`config.mk`:
```
export PLATFORM = ihp-sg13g2
export DESIGN_NAME = mips_regfile_sb
export DESIGN_NICKNAME = d
export VERILOG_FILES = /design/src/rtl/mips_regfile_sb.sv
export SDC_FILE = /design/constraint.sdc
export NUM_CORES = 2
export LEC_CHECK = 0
export ABC_AREA = 1
export BUFFER_PORTS_ARGS = -buffer_cell sg13g2_buf_2
export CAP_MARGIN = 5
export CELL_PAD_IN_SITES_DETAIL_PLACEMENT = 1
export CELL_PAD_IN_SITES_GLOBAL_PLACEMENT = 1
export CORE_MARGIN = 20
export CORE_UTILIZATION = 49
export CTS_CLUSTER_DIAMETER = 150
export DETAILED_ROUTE_END_ITERATION = 10
export MAX_ROUTING_LAYER = Metal4
export PLACE_DENSITY_LB_ADDON = 0.1
export SYNTH_ARGS = -nofsm -noshare
export SYNTH_HDL_FRONTEND = slang
export SYNTH_SLANG_ARGS = --single-unit
```
`constraint.sdc`:
```
create_clock -name clk -period 27 [get_ports clk]
set_input_delay 4.05 -clock clk [delete_from_list [all_inputs] [get_ports clk]]
set_output_delay 4.05 -clock clk [all_outputs]
set_load 0.005 [all_outputs]
```
`src/rtl/mips_regfile_sb.sv`:
```
// MIPS general-purpose register file: two combinational read ports with write-through
// bypass, one clocked write port, and a per-register busy scoreboard for decode stalls.
module mips_regfile_sb #(
    parameter int DATA_W   = 32,
    parameter int ADDR_W   = 5,
    parameter int LINK_REG = 31
) (
    input  logic              clk,
    input  logic              rst,
    input  logic [31:0]       rd_instr,
    output logic [DATA_W-1:0] rs_data,
    output logic [DATA_W-1:0] rt_data,
    output logic              stall,
    input  logic              iss_valid,
    input  logic [31:0]       iss_instr,
    input  logic [1:0]        iss_dst_sel,
    input  logic              wb_valid,
    input  logic [31:0]       wb_instr,
    input  logic [1:0]        wb_dst_sel,
    input  logic [DATA_W-1:0] wb_data,
    output logic [ADDR_W:0]   busy_cnt
);

    localparam int NREG = 2 ** ADDR_W;

    // Address 0 doubles as "no destination": register 0 can never be a target.
    function automatic logic [ADDR_W-1:0] dst_decode(input logic [31:0] instr,
                                                     input logic [1:0]  sel);
        case (sel)
            2'd0:    dst_decode = ADDR_W'(instr[15:11]);
            2'd1:    dst_decode = ADDR_W'(instr[20:16]);
            2'd2:    dst_decode = ADDR_W'(LINK_REG);
            default: dst_decode = '0;
        endcase
    endfunction

    logic [DATA_W-1:0] regs [NREG];
    logic [NREG-1:0]   busy;
    logic [NREG-1:0]   busy_next;
    logic [ADDR_W:0]   cnt_next;

    logic [ADDR_W-1:0] rs_a, rt_a, iss_dst, wb_dst;
    logic              wb_hit, byp_rs, byp_rt;

    assign rs_a    = ADDR_W'(rd_instr[25:21]);
    assign rt_a    = ADDR_W'(rd_instr[20:16]);
    assign iss_dst = dst_decode(iss_instr, iss_dst_sel);
    assign wb_dst  = dst_decode(wb_instr, wb_dst_sel);

    // Bypass is suppressed during reset so the read ports show the cleared file.
    assign wb_hit = wb_valid && (wb_dst != '0) && !rst;
    assign byp_rs = wb_hit && (wb_dst == rs_a);
    assign byp_rt = wb_hit && (wb_dst == rt_a);

    assign rs_data = (rs_a == '0) ? '0 : (byp_rs ? wb_data : regs[rs_a]);
    assign rt_data = (rt_a == '0) ? '0 : (byp_rt ? wb_data : regs[rt_a]);

    assign stall = (busy[rs_a] && !byp_rs) || (busy[rt_a] && !byp_rt);

    // A new producer in the same cycle as a writeback keeps the register pending.
    always_comb begin
        busy_next    = busy;
        busy_next[0] = 1'b0;
        if (wb_valid && (wb_dst != '0))
            busy_next[wb_dst] = 1'b0;
        if (iss_valid && (iss_dst != '0))
            busy_next[iss_dst] = 1'b1;
    end

    always_comb begin
        cnt_next = '0;
        for (int i = 0; i < NREG; i++)
            cnt_next = cnt_next + (ADDR_W+1)'(busy_next[i]);
    end

    always_ff @(posedge clk or posedge rst) begin
        if (rst) begin
            for (int i = 0; i < NREG; i++)
                regs[i] <= '0;
            busy     <= '0;
            busy_cnt <= '0;
        end else begin
            if (wb_valid && (wb_dst != '0))
                regs[wb_dst] <= wb_data;
            busy     <= busy_next;
            busy_cnt <= cnt_next;
        end
    end

    logic unused_bits;
    assign unused_bits = ^{rd_instr[31:26], rd_instr[15:0],
                           iss_instr[31:21], iss_instr[10:0],
                           wb_instr[31:21], wb_instr[10:0]};

endmodule

```
## Word level (Yosys, flattened, before mapping)

Cells that the tools add are included.

- Reduce and logical (&&, ||, !) cells: 20
- Equality and inequality tests: 6
- Add/subtract/negate cells: 31
- Multiplexer cells: 25
- Bitwise operators: 6
- Order comparisons: 10

Operators with widths:

| operator | count |
|---|---|
| $bwmux 1024 | 1 |
| $mux 32 | 11 |
| $bmux 32 s5 | 2 |
| $demux 32 s5 | 1 |
| $add 6x1->6 | 26 |
| $and 32x32->32 | 1 |
| $not 32->32 | 1 |
| $or 32x32->32 | 1 |
| $pmux 5 s3 | 2 |
| $lt 5x6->1 const B | 4 |
| $ge 6x6->1 const B | 3 |
| $not 5->6 | 3 |
| $bmux 1 s5 | 2 |
| $demux 1 s5 | 2 |
| $eq 5x5->1 | 2 |
| $ge 5x1->1 const B | 2 |
| $logic_and 1x1->1 | 10 |
| $logic_not 5->1 | 2 |
| $reduce_bool 5->1 | 2 |
| $add 5x1->6 | 1 |
| $lt 6x1->1 const B | 1 |
| $add 4x1->5 | 1 |
| $add 3x1->4 | 1 |
| $eq 2x1->1 const B | 2 |
| other kinds (7) | 14 |

- Output and inout bits: 71
- Word-level logic and storage cells: 132
- Bits in registers: 1062

## Logic depth before layout (Yosys ltp)

- Depth after elaboration: 42
- Gate-level depth with buffers: 39
- Mapped depth without buffers: 37

## Worst setup path before layout

No wires, ideal clock.

- Path type: input port to output port
- Start: in rst
- End: out rs_data[10]
- Path buffers: 2
- Required time: 22.950 ns
- Stages: 7
- Arrival: 20.975 ns
- Setup slack: 1.975 ns
- Cells stage by stage: inv_1 nand3_1 nor4_1 buf_1 buf_1 nor2_1 a21oi_1

- Cells in the longest elaborated chain, start to end: 5

Ends and longest elaborated chain:

| element | RTL line | RTL |
|---|---|---|
| start: declaration | 9 | `input logic rst,` |
| $logic_not 1->1 (no source line) | n/a |  |
| $logic_and 1x1->1 | 51 | `assign wb_hit = wb_valid && (wb_dst != '0) && !rst;` |
| $logic_and 1x1->1 | 52 | `assign byp_rs = wb_hit && (wb_dst == rs_a);` |
| $mux 32 (2 in series) | 55 | `assign rs_data = (rs_a == '0) ? '0 : (byp_rs ? wb_data : regs[rs_a]);` |
| end: declaration | 11 | `output logic [DATA_W-1:0] rs_data,` |

Every way passes these cells.

## Worst setup path after layout

- Start: in rd_instr[23]
- End: out rs_data[5]

- Cells in the longest elaborated chain, start to end: 6
- Elaborated cells between the ends (all ways): 9

Ends and longest elaborated chain:

| element | RTL line | RTL |
|---|---|---|
| start: declaration | 10 | `input logic [31:0] rd_instr,` |
| $not 5->6 (not written as such) | 55 |  |
| $bmux 32 s5 | 55 |  |
| $mux 32 (not written as such) (2 in series) | 55 |  |
| $mux 32 | 55 |  |
| $mux 32 (*) | 55 |  |

Mark *: on every way between the ends. The rest lies on a longest branch, timed or not. The select of a mux whose other input is x is not followed.

==> key figures <==
GRT
  • Metal4 Resource Use GR: 0.892%
  • Routing usage on Metal3: 27.6%
  • Layer with the highest usage: Metal2
  • Largest net degree at the start of global routing: 17
  • GRT Util Overall: 22.8%
  • Antenna violations before repair: 20
  • Number of global-route vias before repair: 60156
  • Metal2 usage: 38.9%
  • First-pass GRT wire length: 490000 um
  • Grt total ovfl: 0

Floorplan
  • Die height: 504 um
  • Die area: 0.254 mm2
  • # Taps: 0
  • IO Pins: 207
  • Starting Density: 49.4%
  • Die width: 504 um
  • Row Count: 122
  • Core region area: 0.214 mm2

Placement
  • Final GP Congestion: 0.653
  • HPWL after DPL: 263000 um
  • Dpl ws: 15.05 ns
  • IO buf count: 139

Clock tree
  • Clk pin slew, worst setup/hold paths: 0.02 ns
  • Postcts setup bufs: 0
  • Hold_buf cts: 0
  • CTS tree: done
  • Post-CTS Resized: 0
  • Worst-Skew Late Latency: 0.43 ns
  • Clock root buffer: buf_16
  • H-tree Lvls: 5
  • TritonCTS Buffers: 178
  • Clk sinks: 1028
  • Maximum buffer depth of the clock tree: 4

Timing
  • Pins over their fanout limit: 1
  • Final Cycle Share: 44.4%
  • Slew @ Worst Pin: 1.30 ns
  • Setup TNS: 0 ns
  • Min Tclk post-route: 11.99 ns
  • Final setup viols: 0
  • Max-Slew Margin vs Limit: 48.2%
  • RSZ-0062 raised after global routing: false
  • Clk_skew: 0.00927 ns
  • Final worst slack: 15.01 ns
  • Max Fclk: 83.4 MHz
  • Hold Vio Cnt, Final: 0
  • Max Slew Vio Count: 0

Routing
  • Pre-antenna DRT Iters: 7
  • WL Metal4: 22600 um
  • Routed length per instance: 40.3 um
  • Antenna-violating nets left: 0
  • DR WL Metal3: 157000 um
  • Wl on Metal2: 158000 um
  • Iter 0 DRT Violations: 4477
  • Routed WL: 338000 um
  • DRC: 0
  • Vias per inst: 7.32
  • Routed vias: 61281

Final layout
  • Layout filler cell count: 14810
  • Area Overhead vs Synth: 11.5%
  • Most frequent cells in the layout: o21ai_1, nand2_1, buf_1, a21oi_1, dfrbpq_1
  • Commonest non-fill, non-tap cell in the layout: o21ai_1
  • Layout cell share with drive strength beyond 1: 4.86%
  • Nets: 8495

Logic synthesis
  • Syn_area_per_cell: 13.8 um2
  • Cells after synthesis: 7644
  • Ys Warns: 1
  • Most used DFF post-synth: dfrbpq_1
  • Post-synthesis cell area: 0.106 mm2
  • Post-synthesis cell type count: 36
  • Sequential share of the synthesized area: 47.7%
  • Seq cells post-synth: 1028
  • Syn Nets: 7780

Critical path
  • Worst Path Max Fanout: 8
  • Setup crit start kind: primary input
  • CP required: 22.95 ns
  • WP data arrival: 7.94 ns
  • Crit-path max cell delay: 0.34 ns
  • Crit-path leading delay family: buffers and inverters
  • Crit path top cell by count: buf_1
  • Crit path buffers/inverters: 15
  • Crit-path cells: buf_2, buf_1, buf_1, buf_1, buf_1, buf_1, buf_1, buf_1, buf_1, buf_1, buf_1, buf_1, buf_1, buf_1, nor2_1, o21ai_1, o21ai_1, a21oi_1, nor3_1, a21oi_1, nor2_1, a21oi_1, buf_2
  • Slowest cell on crit path: buf_1
  • Critical path class: in2out
  • Crit end category: output pin

Flow run
  • MaxCap Viol Count: 0

Pwr
  • Pwr Total: 5.36 mW
  • Total power per unit cell area: 45.4 mW/mm2
  • LEAKAGE: 5830 nW
  • VDD IR max: 1.26 mV

Run status
  • Failing checks: max-fanout violations
  • Status: finished, violations left

Min path
  • Class of the worst hold path: reg2reg
[routing by layer]
metal   up-vias  part of all wire (%)
Metal5        -                     0
Metal4        0                   6.7
Metal3     2701                    47
Metal2    30218                    47
Metal1    28362                     -
[through the flow]
step | utilization (%) | instance area [um2] | cells | hold slack [ns]
floorplan | - | 106000 | 7644 | 0.267
global placement | 51.2 | 110000 | 8179 | 0.277
detailed placement | 51.2 | 110000 | 8179 | 0.281
CTS | 55.0 | 118000 | 8359 | 0.290
global route | 55.1 | 118000 | 8374 | 0.299
finish | 55.1 | 118000 | 8375 | 0.289
[sequential cells by signal, indices dropped and copies added (netlist names)]
name	count
busy	31
regs	992
busy_cnt	5
[layout make-up]
type / count / area, um2 / area share [%]
Timing Repair Buffer: 1314 / 9790 / 8.31
Antenna cell: 16 / 87.1 / 0.0739
Inverter: 565 / 3110 / 2.64
Clock inverter: 1 / 10.9 / 0.00924
Sequential cell: 1028 / 50400 / 42.7
Multi-Input combinational cell: 5271 / 46400 / 39.3
Clock buffer: 179 / 8120 / 6.89
Tie cell: 1 / 7.26 / 0.00616
[cell usage after synthesis (4+ instances only)]
library cell	count	area (um2)
nand4_1	4	43.5
nand2b_1	18	163
nand3_1	138	1250
a21oi_1	1163	10600
nand2_2	48	523
xor2_1	7	102
a22oi_1	344	3730
xnor2_1	32	464
buf_4	8	116
nor2_1	265	1920
nand2_1	1297	9410
o21ai_1	1724	15600
mux2_1	5	90.7
and2_1	4	36.3
buf_1	754	5470
a221oi_1	41	595
nor2b_1	11	99.8
nor2_2	13	142
nand2b_2	5	72.6
buf_2	10	90.7
inv_2	9	65.3
inv_1	553	3010
nor4_1	43	468
buf_8	6	142
dfrbpq_1	1028	50400
nor3_1	98	889
[worst paths after layout]
check                                           start               endpoint  slack, ns  depth (start not counted)
worst max-delay path                     rd_instr[23]             rs_data[5]      15.01                         23
worst min-delay path            regs[771]$_DFFE_PP0P_  regs[771]$_DFFE_PP0P_       0.29                          2
worst max register to register      busy[9]$_DFF_PP0_  busy_cnt[4]$_DFF_PP0_      24.48                         22
worst min register to register  regs[771]$_DFFE_PP0P_  regs[771]$_DFFE_PP0P_       0.29                          2
max in group asynchronous                         rst  regs[705]$_DFFE_PP0P_      20.20                         13
min in group asynchronous                         rst     busy[11]$_DFF_PP0_       4.13                          3
[where the power goes]
group / internal, mW / switching (mW)
Combinational: 0.375 / 0.668
Clock: 0.966 / 0.504
Sequential: 2.65 / 0.183
Total: 3.99 / 1.36
[cells by family (layout without fill, tap and decap cells)]
family / after synthesis / after routing / share of synthesized area, %
flops: 1028 / 1028 / 47.7
mux: 5 / 5 / 0.0859
simple gates: 1951 / 1951 / 14.3
compound gates: 3276 / 3276 / 28.9
buf+inv: 1344 / 2059 / 8.46
xor+xnor: 39 / 39 / 0.536
other cells: 1 / 17 / 0.00687
[tightest hold or removal path, stage by stage (launching register included)]
cell and delay (ns):
dfrbpq_1 0.17, nand2_1 0.04, o21ai_1 0.04
(Power assumes the default switching activity.)
